**src/rtl/multicycle_control_fsm_if.sv**
```systemverilog
// Control bus between the multicycle controller and its datapath.
// master = controller (drives the control lines), slave = datapath.
interface multicycle_control_fsm_if;
  logic [5:0] opcode;
  logic       mem_ready;
  logic       pc_write;
  logic       pc_write_cond;
  logic       i_or_d;
  logic       mem_read;
  logic       mem_write;
  logic       ir_write;
  logic       reg_dst;
  logic       mem_to_reg;
  logic       reg_write;
  logic       alu_src_a;
  logic [1:0] alu_src_b;
  logic [1:0] alu_op;
  logic [1:0] pc_source;
  logic [3:0] state;
  logic       instr_done;
  logic       illegal_op;

  modport master (
    input  opcode, mem_ready,
    output pc_write, pc_write_cond, i_or_d, mem_read, mem_write, ir_write,
           reg_dst, mem_to_reg, reg_write, alu_src_a, alu_src_b, alu_op,
           pc_source, state, instr_done, illegal_op
  );

  modport slave (
    output opcode, mem_ready,
    input  pc_write, pc_write_cond, i_or_d, mem_read, mem_write, ir_write,
           reg_dst, mem_to_reg, reg_write, alu_src_a, alu_src_b, alu_op,
           pc_source, state, instr_done, illegal_op
  );
endinterface

```
**src/rtl/multicycle_control_fsm.sv**
```systemverilog
// Multicycle MIPS-style control unit: Moore-style state decode, with only the
// memory handshake terms (and DECODE's illegal flag) looking at inputs.
module multicycle_control_fsm #(
  parameter bit MEM_WAIT_EN = 1'b1
) (
  input  logic                      clk,
  input  logic                      rst_n,
  multicycle_control_fsm_if.master  bus
);

  typedef enum logic [3:0] {
    S_FETCH     = 4'd0,
    S_DECODE    = 4'd1,
    S_MEM_ADDR  = 4'd2,
    S_MEM_READ  = 4'd3,
    S_MEM_WB    = 4'd4,
    S_MEM_WRITE = 4'd5,
    S_EXECUTE   = 4'd6,
    S_ALU_WB    = 4'd7,
    S_BRANCH    = 4'd8,
    S_JUMP      = 4'd9,
    S_ADDI_EXEC = 4'd10,
    S_ADDI_WB   = 4'd11
  } state_e;

  localparam logic [5:0] OP_RTYPE = 6'b000000;
  localparam logic [5:0] OP_LW    = 6'b100011;
  localparam logic [5:0] OP_SW    = 6'b101011;
  localparam logic [5:0] OP_BEQ   = 6'b000100;
  localparam logic [5:0] OP_J     = 6'b000010;
  localparam logic [5:0] OP_ADDI  = 6'b001000;

  typedef struct packed {
    logic       pc_write;
    logic       pc_write_cond;
    logic       i_or_d;
    logic       mem_read;
    logic       mem_write;
    logic       ir_write;
    logic       reg_dst;
    logic       mem_to_reg;
    logic       reg_write;
    logic       alu_src_a;
    logic [1:0] alu_src_b;
    logic [1:0] alu_op;
    logic [1:0] pc_source;
    logic       instr_done;
    logic       illegal_op;
  } ctl_t;

  state_e state_q, state_d;
  logic   is_lw_q;   // lw vs sw, captured in DECODE so opcode is only looked at there
  ctl_t   ctl, ctl_o;
  logic   mr;

  assign mr = MEM_WAIT_EN ? bus.mem_ready : 1'b1;

  // State register; reset dominates every transition.
  always_ff @(posedge clk) begin
    if (!rst_n) state_q <= S_FETCH;
    else        state_q <= state_d;
  end

  // Remember whether the decoded memory op is a load.
  always_ff @(posedge clk) begin
    if (!rst_n)                  is_lw_q <= 1'b0;
    else if (state_q == S_DECODE) is_lw_q <= (bus.opcode == OP_LW);
  end

  // Next-state and control decode; everything defaults to 0 / FETCH.
  always_comb begin
    ctl     = '0;
    state_d = S_FETCH;
    case (state_q)
      S_FETCH: begin
        ctl.mem_read  = 1'b1;
        ctl.alu_src_b = 2'b01;
        ctl.pc_write  = mr;
        ctl.ir_write  = mr;
        state_d       = mr ? S_DECODE : S_FETCH;
      end
      S_DECODE: begin
        ctl.alu_src_b = 2'b11;
        case (bus.opcode)
          OP_RTYPE:      state_d = S_EXECUTE;
          OP_LW, OP_SW:  state_d = S_MEM_ADDR;
          OP_BEQ:        state_d = S_BRANCH;
          OP_J:          state_d = S_JUMP;
          OP_ADDI:       state_d = S_ADDI_EXEC;
          default: begin
            ctl.illegal_op = 1'b1;
            state_d        = S_FETCH;
          end
        endcase
      end
      S_MEM_ADDR: begin
        ctl.alu_src_a = 1'b1;
        ctl.alu_src_b = 2'b10;
        state_d       = is_lw_q ? S_MEM_READ : S_MEM_WRITE;
      end
      S_MEM_READ: begin
        ctl.mem_read = 1'b1;
        ctl.i_or_d   = 1'b1;
        state_d      = mr ? S_MEM_WB : S_MEM_READ;
      end
      S_MEM_WB: begin
        ctl.reg_write  = 1'b1;
        ctl.mem_to_reg = 1'b1;
        ctl.instr_done = 1'b1;
      end
      S_MEM_WRITE: begin
        ctl.i_or_d     = 1'b1;
        ctl.mem_write  = 1'b1;
        ctl.instr_done = mr;
        state_d        = mr ? S_FETCH : S_MEM_WRITE;
      end
      S_EXECUTE: begin
        ctl.alu_src_a = 1'b1;
        ctl.alu_op    = 2'b10;
        state_d       = S_ALU_WB;
      end
      S_ALU_WB: begin
        ctl.reg_write  = 1'b1;
        ctl.reg_dst    = 1'b1;
        ctl.instr_done = 1'b1;
      end
      S_BRANCH: begin
        ctl.alu_src_a     = 1'b1;
        ctl.alu_op        = 2'b01;
        ctl.pc_write_cond = 1'b1;
        ctl.pc_source     = 2'b01;
        ctl.instr_done    = 1'b1;
      end
      S_JUMP: begin
        ctl.pc_write   = 1'b1;
        ctl.pc_source  = 2'b10;
        ctl.instr_done = 1'b1;
      end
      S_ADDI_EXEC: begin
        ctl.alu_src_a = 1'b1;
        ctl.alu_src_b = 2'b10;
        state_d       = S_ADDI_WB;
      end
      S_ADDI_WB: begin
        ctl.reg_write  = 1'b1;
        ctl.instr_done = 1'b1;
      end
      default: begin
        ctl     = '0;
        state_d = S_FETCH;
      end
    endcase
  end

  // Hold every output (and the debug state) at 0 while reset is asserted,
  // so a stalled store never drives mem_write into the reset edge.
  assign ctl_o = rst_n ? ctl : '0;

  assign bus.pc_write      = ctl_o.pc_write;
  assign bus.pc_write_cond = ctl_o.pc_write_cond;
  assign bus.i_or_d        = ctl_o.i_or_d;
  assign bus.mem_read      = ctl_o.mem_read;
  assign bus.mem_write     = ctl_o.mem_write;
  assign bus.ir_write      = ctl_o.ir_write;
  assign bus.reg_dst       = ctl_o.reg_dst;
  assign bus.mem_to_reg    = ctl_o.mem_to_reg;
  assign bus.reg_write     = ctl_o.reg_write;
  assign bus.alu_src_a     = ctl_o.alu_src_a;
  assign bus.alu_src_b     = ctl_o.alu_src_b;
  assign bus.alu_op        = ctl_o.alu_op;
  assign bus.pc_source     = ctl_o.pc_source;
  assign bus.instr_done    = ctl_o.instr_done;
  assign bus.illegal_op    = ctl_o.illegal_op;
  assign bus.state         = rst_n ? state_q : 4'd0;

endmodule

```
**src/flat_wrapper.sv**
```systemverilog
// flat-port wrapper written by rule: the top's interface ports become plain ports
module multicycle_control_fsm_flat 
#(
  parameter bit MEM_WAIT_EN = 1'b1
)
  (clk, rst_n, bus_opcode, bus_mem_ready, bus_pc_write, bus_pc_write_cond, bus_i_or_d, bus_mem_read, bus_mem_write, bus_ir_write, bus_reg_dst, bus_mem_to_reg, bus_reg_write, bus_alu_src_a, bus_alu_src_b, bus_alu_op, bus_pc_source, bus_state, bus_instr_done, bus_illegal_op);
  multicycle_control_fsm_if bus_i ();
  input  logic clk;
  input  logic rst_n;
  input wire logic [$bits(bus_i.opcode)-1:0] bus_opcode;
  input wire logic [$bits(bus_i.mem_ready)-1:0] bus_mem_ready;
  output wire logic [$bits(bus_i.pc_write)-1:0] bus_pc_write;
  output wire logic [$bits(bus_i.pc_write_cond)-1:0] bus_pc_write_cond;
  output wire logic [$bits(bus_i.i_or_d)-1:0] bus_i_or_d;
  output wire logic [$bits(bus_i.mem_read)-1:0] bus_mem_read;
  output wire logic [$bits(bus_i.mem_write)-1:0] bus_mem_write;
  output wire logic [$bits(bus_i.ir_write)-1:0] bus_ir_write;
  output wire logic [$bits(bus_i.reg_dst)-1:0] bus_reg_dst;
  output wire logic [$bits(bus_i.mem_to_reg)-1:0] bus_mem_to_reg;
  output wire logic [$bits(bus_i.reg_write)-1:0] bus_reg_write;
  output wire logic [$bits(bus_i.alu_src_a)-1:0] bus_alu_src_a;
  output wire logic [$bits(bus_i.alu_src_b)-1:0] bus_alu_src_b;
  output wire logic [$bits(bus_i.alu_op)-1:0] bus_alu_op;
  output wire logic [$bits(bus_i.pc_source)-1:0] bus_pc_source;
  output wire logic [$bits(bus_i.state)-1:0] bus_state;
  output wire logic [$bits(bus_i.instr_done)-1:0] bus_instr_done;
  output wire logic [$bits(bus_i.illegal_op)-1:0] bus_illegal_op;
  assign bus_i.opcode = bus_opcode;
  assign bus_i.mem_ready = bus_mem_ready;
  assign bus_pc_write = bus_i.pc_write;
  assign bus_pc_write_cond = bus_i.pc_write_cond;
  assign bus_i_or_d = bus_i.i_or_d;
  assign bus_mem_read = bus_i.mem_read;
  assign bus_mem_write = bus_i.mem_write;
  assign bus_ir_write = bus_i.ir_write;
  assign bus_reg_dst = bus_i.reg_dst;
  assign bus_mem_to_reg = bus_i.mem_to_reg;
  assign bus_reg_write = bus_i.reg_write;
  assign bus_alu_src_a = bus_i.alu_src_a;
  assign bus_alu_src_b = bus_i.alu_src_b;
  assign bus_alu_op = bus_i.alu_op;
  assign bus_pc_source = bus_i.pc_source;
  assign bus_state = bus_i.state;
  assign bus_instr_done = bus_i.instr_done;
  assign bus_illegal_op = bus_i.illegal_op;
  multicycle_control_fsm #(.MEM_WAIT_EN(MEM_WAIT_EN)) u_core (.clk(clk), .rst_n(rst_n), .bus(bus_i));
endmodule
```
**config.mk**
```make
export PLATFORM = asap7
export DESIGN_NAME = multicycle_control_fsm_flat
export DESIGN_NICKNAME = d
export VERILOG_FILES = /design/src/rtl/multicycle_control_fsm_if.sv /design/src/rtl/multicycle_control_fsm.sv /design/src/flat_wrapper.sv
export SDC_FILE = /design/constraint.sdc
export NUM_CORES = 1
export LEC_CHECK = 0
export BUFFER_PORTS_ARGS = -buffer_cell BUFx2_ASAP7_75t_R
export CAP_MARGIN = 0
export CORE_MARGIN = 1
export CORE_UTILIZATION = 50
export CORNER = BC
export CTS_CLUSTER_SIZE = 30
export DETAILED_ROUTE_END_ITERATION = 10
export GPL_ROUTABILITY_DRIVEN = 0
export PLACE_DENSITY = 0.82
export SYNTH_ARGS = -nofsm -noshare
export SYNTH_HDL_FRONTEND = slang
export SYNTH_SLANG_ARGS = --single-unit
```
**constraint.sdc**
```tcl
# times in ps, capacitances in fF
create_clock -name clk -period 165 [get_ports clk]
set_input_delay 16.5 -clock clk [delete_from_list [all_inputs] [get_ports clk]]
set_output_delay 16.5 -clock clk [all_outputs]
set_load 1 [all_outputs]
```
# Yosys cells after proc, flatten, opt, wreduce, memory -nomap -nowiden
# Index checks and enable logic that the tools add are counted.
# op_classes
addsub	0
bitwise	0
muxes	24
reduce_logical	10
div	0
magnitude_cmp	0
n_shift	0
eq_ne	16
multipliers	0
# op_table
cell	count
one-hot mux 4 bit (7 select lines)	1
one-hot mux 4 bit (5 select lines)	1
2-to-1 mux 18 bit	1
== test 4 x 3 -> 1 bit, second input constant	4
== test 4 bit, second input constant	4
== test 6 bit, second input constant	2
2-to-1 mux 1 bit	12
2-to-1 mux 3 bit	3
== test 4 x 2 -> 1 bit, second input constant	2
one-hot mux 2 bit (2 select lines)	2
OR reduction 2 bit	4
== test 6 x 2 -> 1 bit, second input constant	1
== test 6 x 3 -> 1 bit, second input constant	1
== test 6 x 4 -> 1 bit, second input constant	1
logical NOT 6 bit	1
one-hot mux 2 bit (3 select lines)	1
OR reduction 6 bit	1
OR reduction 5 bit	1
== test 4 x 1 -> 1 bit, second input constant	1
logical NOT 4 bit	1
2-to-1 mux 4 bit	1
one-hot mux 1 bit (2 select lines)	2
OR reduction 4 bit	1
OR reduction 3 bit	1
# word_totals
ramBits	0
output_inout_bits	22
romBits	0
latchBits	0
memories	0
inputBits	9
ff_bits	5

# Longest topological paths before layout
# Gate-level depths: netlist of the first run.
# logic_depth
depth_word	5
depth_mapped	6
mapped_depth_nobuf	5

# Least setup slack after synthesis of the first run
# OpenSTA, ideal clock, no wires.
# synth_path
path_type	reg2reg
start	reg u_core.state_q[1]
end	reg u_core.state_q[2]
setup_ps	15.0
required_time_ps	150.0
slack_ps	9.1
stages_incl_launch_ff	6
period_less_slack_ps	155.9
path_buffers	0
arrival_ps	140.8
cell_sequence	DFFHQNx1 -> INVx2 -> OR3x1 -> AOI21x1 -> OA31x2 -> OA21x2
# synth_via
elab_chain_len	2
elab_cells_between_ends	8
# synth_lines
element	line_no	text
start, declared	multicycle_control_fsm.sv:51	state_e state_q, state_d;
start signal, assigned	multicycle_control_fsm.sv:61	else state_q <= state_d;
== test 4 bit, or another cell as far along	multicycle_control_fsm.sv:74	case (state_q)
one-hot mux 4 bit (7 select lines) *	multicycle_control_fsm.sv:74	
# Every way passes the cells marked *; elsewhere a longest branch is shown, timed or not.
# A chain may end at the register's enable or synchronous reset.

# Worst setup path after layout of the first run
# layout_path
start	reg u_core.state_q[1]
end	out bus_reg_write
# layout_via
elab_chain_len	4
elab_cells_between_ends	6
# layout_lines
element	line_no	text
== test 4 x 3 -> 1 bit or == test 4 bit (tied branches)	multicycle_control_fsm.sv:74	
OR reduction 3 bit (no source line) *	n/a	
2-to-1 mux 1 bit *	multicycle_control_fsm.sv:74	
2-to-1 mux 18 bit *	multicycle_control_fsm.sv:157	assign ctl_o = rst_n ? ctl : '0;
end, declared	flat_wrapper.sv:20	output wire logic [$bits(bus_i.reg_write)-1:0] bus_reg_write;
# Marks and branches as above.

==> results of run 1 <==
==> cell type report <==
class / instances / share of cell area
Tap cell: 32 / 0.0558
Timing Repair Buffer: 58 / 0.334
Multi-Input combinational cell: 75 / 0.482
Inverter: 7 / 0.0218
Clock buffer: 4 / 0.0175
Sequential cell: 5 / 0.0890
==> state kept, by name, indices dropped and copies added (netlist names) <==
signal          cells
u_core.is_lw_q      1
u_core.state_q      4
==> per-stage QoR <==
stage	hold slack [ps]	power [mW]	utilization
detailed placement	44.6	0.0996	0.696
global route	17.6	0.169	0.843
global placement	45.2	0.0991	0.696
floorplan	29.2	0.0843	-
finish	17.7	0.165	0.843
CTS	16.9	0.160	0.807
==> per-layer routing <==
| layer | wire [µm] | GRT usage | part of all wire |
|---|---|---|---|
| M4 | 39 | 0.0265 | 0.12 |
| M2 | 103 | 0.178 | 0.32 |
| M5 | 8 | 0.0291 | 0.025 |
| M6 | 0 | 0 | 0 |
| M7 | 0 | 0 | 0 |
| M3 | 168 | 0.217 | 0.53 |
==> cells in the mapped netlist, types with 3 or more instances <==
library cell / count / area share
BUFx6f_ASAP7_75t_R: 4 / 0.054
BUFx4f_ASAP7_75t_R: 3 / 0.033
NOR2x1_ASAP7_75t_R: 3 / 0.024
AND4x1_ASAP7_75t_R: 6 / 0.057
OA21x2_ASAP7_75t_R: 6 / 0.057
OA211x2_ASAP7_75t_R: 3 / 0.033
DFFHQNx1_ASAP7_75t_R: 5 / 0.14
BUFx2_ASAP7_75t_R: 3 / 0.020
AND2x2_ASAP7_75t_R: 12 / 0.098
AO21x1_ASAP7_75t_R: 5 / 0.041
AND4x2_ASAP7_75t_R: 4 / 0.043
OR3x1_ASAP7_75t_R: 6 / 0.049
AO32x1_ASAP7_75t_R: 3 / 0.033
AND3x1_ASAP7_75t_R: 8 / 0.065
NAND2x1_ASAP7_75t_R: 4 / 0.033
INVx1_ASAP7_75t_R: 5 / 0.020
==> how the worst min path moves through the flow <==
stage | slack (ps) | start | end | depth (start not counted)
finish | 18 | rst_n | u_core.is_lw_q$_SDFFE_PN0P_ | 2
global route | 18 | rst_n | u_core.is_lw_q$_SDFFE_PN0P_ | 2
CTS | 17 | rst_n | u_core.is_lw_q$_SDFFE_PN0P_ | 2
detailed placement | 45 | rst_n | u_core.state_q[3]$_SDFF_PN0_ | 2
global placement | 45 | rst_n | u_core.state_q[3]$_SDFF_PN0_ | 2
floorplan | 29 | rst_n | u_core.state_q[0]$_SDFF_PN0_ | 2
==> power breakdown <==
part,internal [mW],total (mW),leakage (nW),switching (mW)
combinational,0.0364,0.0644,13.6,0.0279
sequential,0.0471,0.0487,0.907,0.00164
clock,0.0318,0.0520,0.174,0.0202
==> cell families (layout without fill, tap and decap cells) <==
family,count (synthesis),after routing,synth area share
compound gates,20,20,0.207
xor+xnor,3,3,0.0447
buf+inv,17,69,0.138
flops,5,5,0.136
simple gates,52,52,0.474
==> what timing repair did <==
item | 4_1_cts | 5_1_grt
endpoints found under the setup margin | 16 | 22
hold endpoints to repair | 0 | 0
gates resized for setup | 21 | 10
hold buffers | 0 | 0
pin swaps | 9 | 8
setup buffers | 14 | 3
==> flow_results.xml, run 1 <==
<?xml version="1.0" encoding="UTF-8"?>
<metrics>
  <group name="power">
    <metric name="power.density" unit="nW/µm²">9880</metric>
    <metric name="ir_drop" unit="µV">3720</metric>
    <metric name="total_leakage_power" unit="nW">14.7</metric>
  </group>
  <group name="die">
    <metric name="die_h" unit="µm">6.64</metric>
    <metric name="pin_count" unit="">31</metric>
    <metric name="die_w" unit="µm">6.64</metric>
    <metric name="die_area" unit="µm²">44.1</metric>
    <metric name="rows" unit="">16</metric>
    <metric name="core-area" unit="µm²">19.8</metric>
    <metric name="initial_core_util" unit="">0.543</metric>
  </group>
  <group name="worst_setup_path">
    <metric name="crit_buf_inv" unit="">2</metric>
    <metric name="timing.critical_path.max_delay_family" unit="">flip-flops</metric>
    <metric name="cp_num_cells" unit="">5</metric>
    <metric name="setup.worst_path.start_class" unit="">flop</metric>
    <metric name="critPathCaptureType" unit="">primary output</metric>
    <metric name="worst-r2r-cell-count" unit="">8</metric>
    <metric name="rr_endpoint" unit="">u_core.state_q[0]$_SDFF_PN0_</metric>
    <metric name="crit_start" unit="">u_core.state_q[1]$_SDFF_PN0_</metric>
    <metric name="critical_path.slowest_cell" unit="">DFFHQNx1_ASAP7_75t_R</metric>
    <metric name="worst_ep_required_time" unit="ps">149</metric>
    <metric name="cp_slowest_stage_delay" unit="ps">47</metric>
    <metric name="regToRegSetupSlack" unit="ps">-12</metric>
    <metric name="cp_cell_sequence" unit="">BUFx6f -&gt; XNOR2x2 -&gt; AO32x1 -&gt; AND2x2 -&gt; BUFx3</metric>
    <metric name="crit_path_max_fanout" unit="">3</metric>
    <metric name="critPathArrivalTime" unit="ps">164</metric>
    <metric name="source_of_the_worst_register_to_register_timing_path" unit="">u_core.state_q[0]$_SDFF_PN0_</metric>
    <metric name="timing_worst_setup_path_type" unit="">reg2out</metric>
    <metric name="crit_end" unit="">bus_reg_write</metric>
  </group>
  <group name="synthesis">
    <metric name="yosys_warnings" unit="">1</metric>
    <metric name="synth.distinct_cells" unit="">30</metric>
    <metric name="netlist_area" unit="µm²">10.8</metric>
    <metric name="synth-async-reset-ratio" unit="">0</metric>
    <metric name="post_synth.cell_area_avg" unit="µm²">0.111</metric>
    <metric name="postSynth.topFlopCell" unit="">DFFHQNx1_ASAP7_75t_R</metric>
    <metric name="synth_sequential_area_ratio" unit="">0.136</metric>
    <metric name="postSynthCellCount" unit="">97</metric>
    <metric name="synthesized_net_count" unit="">106</metric>
    <metric name="post_synthesis_sequential_element_count" unit="">5</metric>
  </group>
  <group name="cells_and_area">
    <metric name="area_taken_by_multi_input_logic_gates" unit="µm²">8.05</metric>
    <metric name="mostFrequentLayoutCell" unit="">BUFx3_ASAP7_75t_R</metric>
    <metric name="antenna_cells" unit="">0</metric>
    <metric name="regArea" unit="µm²">1.49</metric>
    <metric name="nNetsFinal" unit="">159</metric>
    <metric name="area_growth" unit="%">55.3</metric>
    <metric name="drive_above_1_share" unit="">0.685</metric>
    <metric name="post-route-cell-area" unit="µm²">16.7</metric>
    <metric name="stdcell_count" unit="">181</metric>
    <metric name="layout.cells.most_common_list" unit="">33 x BUFx3_ASAP7_75t_R, 17 x BUFx2_ASAP7_75t_R, 12 x AND2x2_ASAP7_75t_R, 12 x BUFx6f_ASAP7_75t_R, 8 x AND3x1_ASAP7_75t_R</metric>
    <metric name="fillCellCount" unit="">93</metric>
  </group>
  <group name="run_status">
    <metric name="violated_checks" unit="">negative setup slack</metric>
    <metric name="outcome" unit="">complete, but fails checks</metric>
  </group>
  <group name="drt">
    <metric name="route.detailed.drc" unit="">0</metric>
    <metric name="route.detailed.vias_per_inst" unit="">6.55</metric>
    <metric name="via_count" unit="">1186</metric>
    <metric name="drt_first_pass_iters" unit="">2</metric>
    <metric name="totalWireLength" unit="µm">320</metric>
    <metric name="antenna_left" unit="">0</metric>
    <metric name="post_drt_wl_per_cell" unit="µm">1.77</metric>
    <metric name="detail_route.iter0.violations" unit="">26</metric>
  </group>
  <group name="sta">
    <metric name="fmax" unit="GHz">5.54</metric>
    <metric name="finalWorstSetupSlack" unit="ps">-15.6</metric>
    <metric name="finClkSkew" unit="ps">1.32</metric>
    <metric name="setup-violations-final" unit="">19</metric>
    <metric name="min_period" unit="ps">181</metric>
    <metric name="min_period_over_period" unit="">1.09</metric>
    <metric name="unrepaired_setup_endpoints_after_global_routing" unit="">true</metric>
    <metric name="relSlewSlack" unit="">0.882</metric>
    <metric name="worst_tran_pin_value" unit="ps">37.8</metric>
    <metric name="final_max_slew_viol_count" unit="">0</metric>
    <metric name="timing.setup.tns" unit="ps">-156</metric>
    <metric name="hold_viol_final" unit="">0</metric>
  </group>
  <group name="placed_design">
    <metric name="dp_hpwl" unit="µm">204</metric>
    <metric name="place_area" unit="µm²">13.8</metric>
    <metric name="place.port_buffers" unit="">30</metric>
    <metric name="place_inst" unit="">160</metric>
    <metric name="pre_cts_slack" unit="ps">3.15</metric>
  </group>
  <group name="grt">
    <metric name="groute.usage.overall" unit="">0.0937</metric>
    <metric name="first_global_vias" unit="">1135</metric>
    <metric name="overflow_after_grt" unit="">0</metric>
    <metric name="grt_pass1_wl" unit="µm">523</metric>
    <metric name="grt_max_degree" unit="">16</metric>
  </group>
  <group name="clocking">
    <metric name="total_number_of_h_tree_levels" unit="">1</metric>
    <metric name="clock_tree_from_tritoncts" unit="">done</metric>
    <metric name="worst_skew_pair.late_latency" unit="ps">27</metric>
    <metric name="cts_made_buffers" unit="">3</metric>
    <metric name="cts.sinks" unit="">5</metric>
    <metric name="cts_root_buf" unit="">BUFx2_ASAP7_75t_R</metric>
    <metric name="clk_transition_reported_paths" unit="ps">10</metric>
    <metric name="clock_tree.buffer_depth" unit="">2</metric>
  </group>
  <group name="hold_path">
    <metric name="hold_class" unit="">in2reg</metric>
  </group>
  <group name="job">
    <metric name="maxCapViolCount" unit="">0</metric>
  </group>
</metrics>
Note: power is estimated with default switching activity, not from simulation.
==> inputs of run 2 (changes only) <==
--- a/config.mk
+++ b/config.mk
@@ -14,6 +14,7 @@
 export DETAILED_ROUTE_END_ITERATION = 10
 export GPL_ROUTABILITY_DRIVEN = 0
 export PLACE_DENSITY = 0.82
+export REMOVE_ABC_BUFFERS = 1
 export SYNTH_ARGS = -nofsm -noshare
 export SYNTH_HDL_FRONTEND = slang
 export SYNTH_SLANG_ARGS = --single-unit
==> run 2 against run 1 <==
Net effect:
- the flow still finishes with violations (negative setup slack)
- final area down 5.7%
- non-clock buffer count fell by 3
- sequential cell count unchanged
- clock power decreased by 1%
- global-route usage is 0.70 points lower
- via count decreased by 1.6%
- critical endpoint unchanged
- largest power group unchanged
==> flow_results.xml, run 2 (same netlist as run 1, synthesis figures left out) <==
<?xml version="1.0" encoding="UTF-8"?>
<metrics>
  <group name="cells_and_area">
    <metric name="antenna_cells" unit="">0</metric>
    <metric name="largest_reg_flops" unit="">4</metric>
    <metric name="top_regs" unit="">u_core.state_q (4), u_core.is_lw_q (1)</metric>
    <metric name="post-route-cell-area" unit="µm²">15.8</metric>
    <metric name="layout.core_utilization" unit="">0.795</metric>
    <metric name="layout.cells.most_common_list" unit="">32 x BUFx3_ASAP7_75t_R, 22 x BUFx2_ASAP7_75t_R, 12 x AND2x2_ASAP7_75t_R</metric>
    <metric name="top_register" unit="">u_core.state_q</metric>
    <metric name="drive_above_1_share" unit="">0.658</metric>
    <metric name="mostFrequentLayoutCell" unit="">BUFx3_ASAP7_75t_R</metric>
    <metric name="nNetsFinal" unit="">156</metric>
    <metric name="area_growth" unit="%">46.5</metric>
    <metric name="fillCellCount" unit="">111</metric>
  </group>
  <group name="sta">
    <metric name="min_period_over_period" unit="">1.10</metric>
    <metric name="fmax" unit="GHz">5.51</metric>
    <metric name="final_max_slew_viol_count" unit="">0</metric>
    <metric name="relSlewSlack" unit="">0.877</metric>
    <metric name="whs" unit="ps">19.5</metric>
    <metric name="min_period" unit="ps">181</metric>
    <metric name="finalWorstSetupSlack" unit="ps">-16.4</metric>
    <metric name="setup-violations-final" unit="">15</metric>
    <metric name="worst_tran_pin_value" unit="ps">39.5</metric>
    <metric name="finClkSkew" unit="ps">1.71</metric>
    <metric name="unrepaired_setup_endpoints_after_global_routing" unit="">true</metric>
    <metric name="hold_viol_final" unit="">0</metric>
  </group>
  <group name="power">
    <metric name="total_leakage_power" unit="nW">13.5</metric>
    <metric name="power.density" unit="nW/µm²">10100</metric>
    <metric name="ir_drop" unit="µV">2690</metric>
  </group>
  <group name="worst_setup_path">
    <metric name="crit_buf_inv" unit="">2</metric>
    <metric name="timing.critical_path.max_delay_family" unit="">flip-flops</metric>
    <metric name="setup.worst_path.start_class" unit="">flop</metric>
    <metric name="crit_path_max_fanout" unit="">8</metric>
    <metric name="cp_cell_sequence" unit="">BUFx6f -&gt; XNOR2x2 -&gt; AO32x1 -&gt; AND2x2 -&gt; BUFx3</metric>
    <metric name="critPathArrivalTime" unit="ps">165</metric>
    <metric name="timing_worst_setup_path_type" unit="">reg2out</metric>
    <metric name="cp_slowest_stage_delay" unit="ps">45</metric>
    <metric name="worst_ep_required_time" unit="ps">149</metric>
    <metric name="critPathCaptureType" unit="">primary output</metric>
    <metric name="critical_path.slowest_cell" unit="">DFFHQNx1_ASAP7_75t_R</metric>
  </group>
  <group name="placed_design">
    <metric name="pre_cts_slack" unit="ps">1.79</metric>
    <metric name="place.port_buffers" unit="">30</metric>
    <metric name="place_area" unit="µm²">13.8</metric>
    <metric name="dp_hpwl" unit="µm">196</metric>
  </group>
  <group name="die">
    <metric name="pin_count" unit="">31</metric>
    <metric name="initial_core_util" unit="">0.543</metric>
    <metric name="rows" unit="">16</metric>
    <metric name="die_h" unit="µm">6.64</metric>
    <metric name="die_area" unit="µm²">44.1</metric>
    <metric name="die_w" unit="µm">6.64</metric>
    <metric name="core-area" unit="µm²">19.8</metric>
  </group>
  <group name="clocking">
    <metric name="total_number_of_h_tree_levels" unit="">1</metric>
    <metric name="clk_transition_reported_paths" unit="ps">10</metric>
    <metric name="clock_tree_from_tritoncts" unit="">done</metric>
    <metric name="cts.sinks" unit="">5</metric>
    <metric name="clock_tree.buffer_depth" unit="">2</metric>
    <metric name="worst_skew_pair.late_latency" unit="ps">27</metric>
    <metric name="cts_root_buf" unit="">BUFx2_ASAP7_75t_R</metric>
    <metric name="cts_made_buffers" unit="">3</metric>
  </group>
  <group name="grt">
    <metric name="grt_pass1_wl" unit="µm">486</metric>
    <metric name="overflow_after_grt" unit="">0</metric>
    <metric name="groute.usage.overall" unit="">0.0867</metric>
    <metric name="first_global_vias" unit="">1139</metric>
    <metric name="grt_max_degree" unit="">16</metric>
  </group>
  <group name="drt">
    <metric name="antenna_left" unit="">0</metric>
    <metric name="drt_first_pass_iters" unit="">2</metric>
    <metric name="post_drt_wl_per_cell" unit="µm">1.69</metric>
    <metric name="detail_route.iter0.violations" unit="">7</metric>
    <metric name="via_count" unit="">1167</metric>
    <metric name="route.detailed.drc" unit="">0</metric>
    <metric name="totalWireLength" unit="µm">301</metric>
    <metric name="route.detailed.vias_per_inst" unit="">6.56</metric>
  </group>
  <group name="run_status">
    <metric name="violated_checks" unit="">negative setup slack</metric>
    <metric name="outcome" unit="">complete, but fails checks</metric>
  </group>
  <group name="hold_path">
    <metric name="hold_class" unit="">in2reg</metric>
  </group>
  <group name="job">
    <metric name="maxCapViolCount" unit="">0</metric>
  </group>
</metrics>
-- run 2: final timing paths --
path,start,endpoint,slack [ps],cells after the start
max,u_core.state_q[0]$_SDFF_PN0_,bus_reg_write,-16,5
min,rst_n,u_core.is_lw_q$_SDFFE_PN0P_,19,2
min reg2reg,u_core.is_lw_q$_SDFFE_PN0P_,u_core.is_lw_q$_SDFFE_PN0P_,57,2
max reg2reg,u_core.state_q[0]$_SDFF_PN0_,u_core.state_q[2]$_SDFF_PN0_,-3,7
-- run 2: routing by layer --
layer / routed length, µm / global-route usage
M2: 91 / 0.156
M3: 155 / 0.199
M4: 41 / 0.0314
M5: 12 / 0.0321
M6: 0 / 0
M7: 0 / 0
-- run 2: repair_timing --
action | CTS | global route
gates resized for setup | 15 | 2
hold endpoints to repair | 0 | 0
setup endpoints to repair | 15 | 18
setup buffers | 14 | 0
pin swaps | 11 | 4
hold buffers | 0 | 0
-- run 2: through the flow --
step | instances | total power, mW | setup TNS (ps)
6_report | 178 | 0.159 | -105
5_1_grt | 178 | 0.163 | -147
4_1_cts | 178 | 0.158 | -70.8
3_5_place_dp | 160 | 0.0995 | 0
3_3_place_gp | 160 | 0.0991 | 0
2_1_floorplan | 87 | 0.0797 | -57.9
-- run 2: area by class of cell --
class                           instances  area (µm²)  share of cell area
Tap cell                               32       0.933              0.0592
Sequential cell                         5        1.47              0.0934
Clock buffer                            4       0.292              0.0185
Timing Repair Buffer                   55        4.84               0.307
Inverter                                7       0.350              0.0222
Multi-Input combinational cell         75        7.87               0.500
-- run 2: power by group --
group	internal, mW	total [mW]	switching, mW
clock	0.0318	0.0515	0.0198
combinational	0.0327	0.0595	0.0268
sequential	0.0469	0.0478	0.000870
==> inputs of run 3 (changes only) <==
--- a/config.mk
+++ b/config.mk
@@ -15,6 +15,7 @@
 export GPL_ROUTABILITY_DRIVEN = 0
 export PLACE_DENSITY = 0.82
 export REMOVE_ABC_BUFFERS = 1
+export SKIP_LAST_GASP = 1
 export SYNTH_ARGS = -nofsm -noshare
 export SYNTH_HDL_FRONTEND = slang
 export SYNTH_SLANG_ARGS = --single-unit
==> run 3 against run 2 <==
Net effect:
- largest power group unchanged
- the flow still finishes with violations (negative setup slack)
- global-route usage is the same
- routed wire length down 2.7%
- power about the same
==> flow_results.xml, run 3 (same netlist as run 1, synthesis figures left out) <==
<?xml version="1.0" encoding="UTF-8"?>
<metrics>
  <group name="sta">
    <metric name="final_max_slew_viol_count" unit="">0</metric>
    <metric name="relSlewSlack" unit="">0.881</metric>
    <metric name="hold_viol_final" unit="">0</metric>
    <metric name="finClkSkew" unit="ps">1.72</metric>
    <metric name="setup-violations-final" unit="">14</metric>
    <metric name="whs" unit="ps">18.4</metric>
    <metric name="min_period" unit="ps">181</metric>
    <metric name="unrepaired_setup_endpoints_after_global_routing" unit="">true</metric>
    <metric name="min_period_over_period" unit="">1.10</metric>
    <metric name="finalWorstSetupSlack" unit="ps">-15.8</metric>
    <metric name="worst_tran_pin_value" unit="ps">38.0</metric>
    <metric name="fmax" unit="GHz">5.53</metric>
  </group>
  <group name="worst_setup_path">
    <metric name="critPathCaptureType" unit="">primary output</metric>
    <metric name="crit_start" unit="">u_core.state_q[0]$_SDFF_PN0_</metric>
    <metric name="regToRegSetupSlack" unit="ps">-2</metric>
    <metric name="cp_cell_sequence" unit="">BUFx6f -&gt; XNOR2x2 -&gt; AO32x1 -&gt; AND2x2 -&gt; BUFx3</metric>
    <metric name="crit_path_max_fanout" unit="">8</metric>
    <metric name="setup.worst_path.start_class" unit="">flop</metric>
    <metric name="timing_worst_setup_path_type" unit="">reg2out</metric>
    <metric name="critPathArrivalTime" unit="ps">164</metric>
    <metric name="worst_ep_required_time" unit="ps">149</metric>
    <metric name="source_of_the_worst_register_to_register_timing_path" unit="">u_core.state_q[0]$_SDFF_PN0_</metric>
    <metric name="cp_slowest_stage_delay" unit="ps">45</metric>
    <metric name="critical_path.slowest_cell" unit="">DFFHQNx1_ASAP7_75t_R</metric>
  </group>
  <group name="clocking">
    <metric name="ctsHoldBuffers" unit="">0</metric>
    <metric name="clock_tree.buffer_depth" unit="">2</metric>
    <metric name="cts_made_buffers" unit="">3</metric>
    <metric name="cts.sinks" unit="">5</metric>
    <metric name="clock_tree_from_tritoncts" unit="">done</metric>
    <metric name="cts_root_buf" unit="">BUFx2_ASAP7_75t_R</metric>
    <metric name="total_number_of_h_tree_levels" unit="">1</metric>
    <metric name="worst_skew_pair.late_latency" unit="ps">27</metric>
    <metric name="clk_transition_reported_paths" unit="ps">10</metric>
  </group>
  <group name="drt">
    <metric name="antenna_left" unit="">0</metric>
    <metric name="totalWireLength" unit="µm">293</metric>
    <metric name="route.detailed.drc" unit="">0</metric>
    <metric name="detail_route.iter0.violations" unit="">12</metric>
    <metric name="route.detailed.vias_per_inst" unit="">6.16</metric>
    <metric name="drt_first_pass_iters" unit="">3</metric>
    <metric name="via_count" unit="">1097</metric>
    <metric name="post_drt_wl_per_cell" unit="µm">1.65</metric>
  </group>
  <group name="cells_and_area">
    <metric name="mostFrequentLayoutCell" unit="">BUFx3_ASAP7_75t_R</metric>
    <metric name="stdcell_count" unit="">178</metric>
    <metric name="nNetsFinal" unit="">156</metric>
    <metric name="fillCellCount" unit="">110</metric>
    <metric name="top_register" unit="">u_core.state_q</metric>
    <metric name="largest_reg_flops" unit="">4</metric>
    <metric name="top_regs" unit="">u_core.state_q (4), u_core.is_lw_q (1)</metric>
    <metric name="area_growth" unit="%">46.3</metric>
    <metric name="layout.cells.most_common_list" unit="">31 x BUFx3_ASAP7_75t_R, 23 x BUFx2_ASAP7_75t_R, 12 x AND2x2_ASAP7_75t_R</metric>
    <metric name="layout.core_utilization" unit="">0.794</metric>
    <metric name="drive_above_1_share" unit="">0.658</metric>
    <metric name="antenna_cells" unit="">0</metric>
  </group>
  <group name="die">
    <metric name="initial_core_util" unit="">0.543</metric>
    <metric name="rows" unit="">16</metric>
    <metric name="core-area" unit="µm²">19.8</metric>
    <metric name="pin_count" unit="">31</metric>
    <metric name="die_h" unit="µm">6.64</metric>
    <metric name="die_area" unit="µm²">44.1</metric>
    <metric name="die_w" unit="µm">6.64</metric>
  </group>
  <group name="grt">
    <metric name="grt_max_degree" unit="">16</metric>
    <metric name="overflow_after_grt" unit="">0</metric>
    <metric name="first_global_vias" unit="">1139</metric>
    <metric name="groute.usage.overall" unit="">0.0867</metric>
    <metric name="grt_pass1_wl" unit="µm">486</metric>
  </group>
  <group name="power">
    <metric name="total_leakage_power" unit="nW">13.4</metric>
    <metric name="totalPowerFinal" unit="mW">0.159</metric>
    <metric name="power.density" unit="nW/µm²">10100</metric>
    <metric name="ir_drop" unit="µV">2680</metric>
  </group>
  <group name="placed_design">
    <metric name="dp_hpwl" unit="µm">196</metric>
    <metric name="place_inst" unit="">160</metric>
    <metric name="place.port_buffers" unit="">30</metric>
  </group>
  <group name="run_status">
    <metric name="violated_checks" unit="">negative setup slack</metric>
    <metric name="outcome" unit="">complete, but fails checks</metric>
  </group>
  <group name="hold_path">
    <metric name="worstHoldStart" unit="">rst_n</metric>
    <metric name="hold_class" unit="">in2reg</metric>
  </group>
  <group name="job">
    <metric name="maxCapViolCount" unit="">0</metric>
  </group>
</metrics>
[run 3: stage by stage]
stage	setup TNS, ps	instance area (µm²)	worst slack, ps
5_1_grt	-149	15.7	-18.9
2_1_floorplan	-57.9	9.61	-18.0
6_report	-103	15.7	-15.8
3_3_place_gp	0	13.8	3.30
3_5_place_dp	0	13.8	1.79
4_1_cts	-71.3	15.7	-14.8
[run 3: path summary, 6_finish.rpt]
check,endpoint,cells after the start
setup / recovery,bus_reg_write,5
hold / removal,u_core.is_lw_q$_SDFFE_PN0P_,2
setup reg to reg,u_core.state_q[2]$_SDFF_PN0_,7
hold reg to reg,u_core.is_lw_q$_SDFFE_PN0P_,2
[run 3: cell type report]
type	count	area [µm²]	share of cell area
Timing Repair Buffer	55	4.83	0.306
Multi-Input combinational cell	75	7.87	0.500
Clock buffer	4	0.292	0.0185
Sequential cell	5	1.47	0.0935
Tap cell	32	0.933	0.0593
Inverter	7	0.350	0.0222
[run 3: power breakdown]
part,internal [mW],switching (mW),total [mW]
clock network,0.0318,0.0200,0.0518
logic,0.0327,0.0267,0.0594
registers,0.0469,0.000881,0.0478
[run 3: metal layers]
layer | GRT usage | wire length [µm] | share of wire | vias up
M1 | - | - | - | 448
M5 | 0.0321 | 12 | 0.041 | 0
M3 | 0.199 | 155 | 0.53 | 84
M4 | 0.0314 | 38 | 0.13 | 17
M2 | 0.156 | 86 | 0.29 | 548
M7 | 0 | 0 | 0 | -
M6 | 0 | 0 | 0 | 0
[run 3: what timing repair did]
action                     4_1_cts  5_1_grt
gates resized for setup         15        1
pin swaps                       10        4
setup buffers                   14        0
setup endpoints to repair       15       18
[run 3: worst max-delay path, delay by kind of cell (launching register included)]
| kind | cells | cell delay [ps] |
|---|---|---|
| buffers and inverters | 2 | 31 |
| AND/OR/NAND/NOR | 1 | 14 |
| AO/OA/AOI/OAI | 1 | 21 |
| flip-flops | 1 | 45 |
| XOR/XNOR | 1 | 26 |
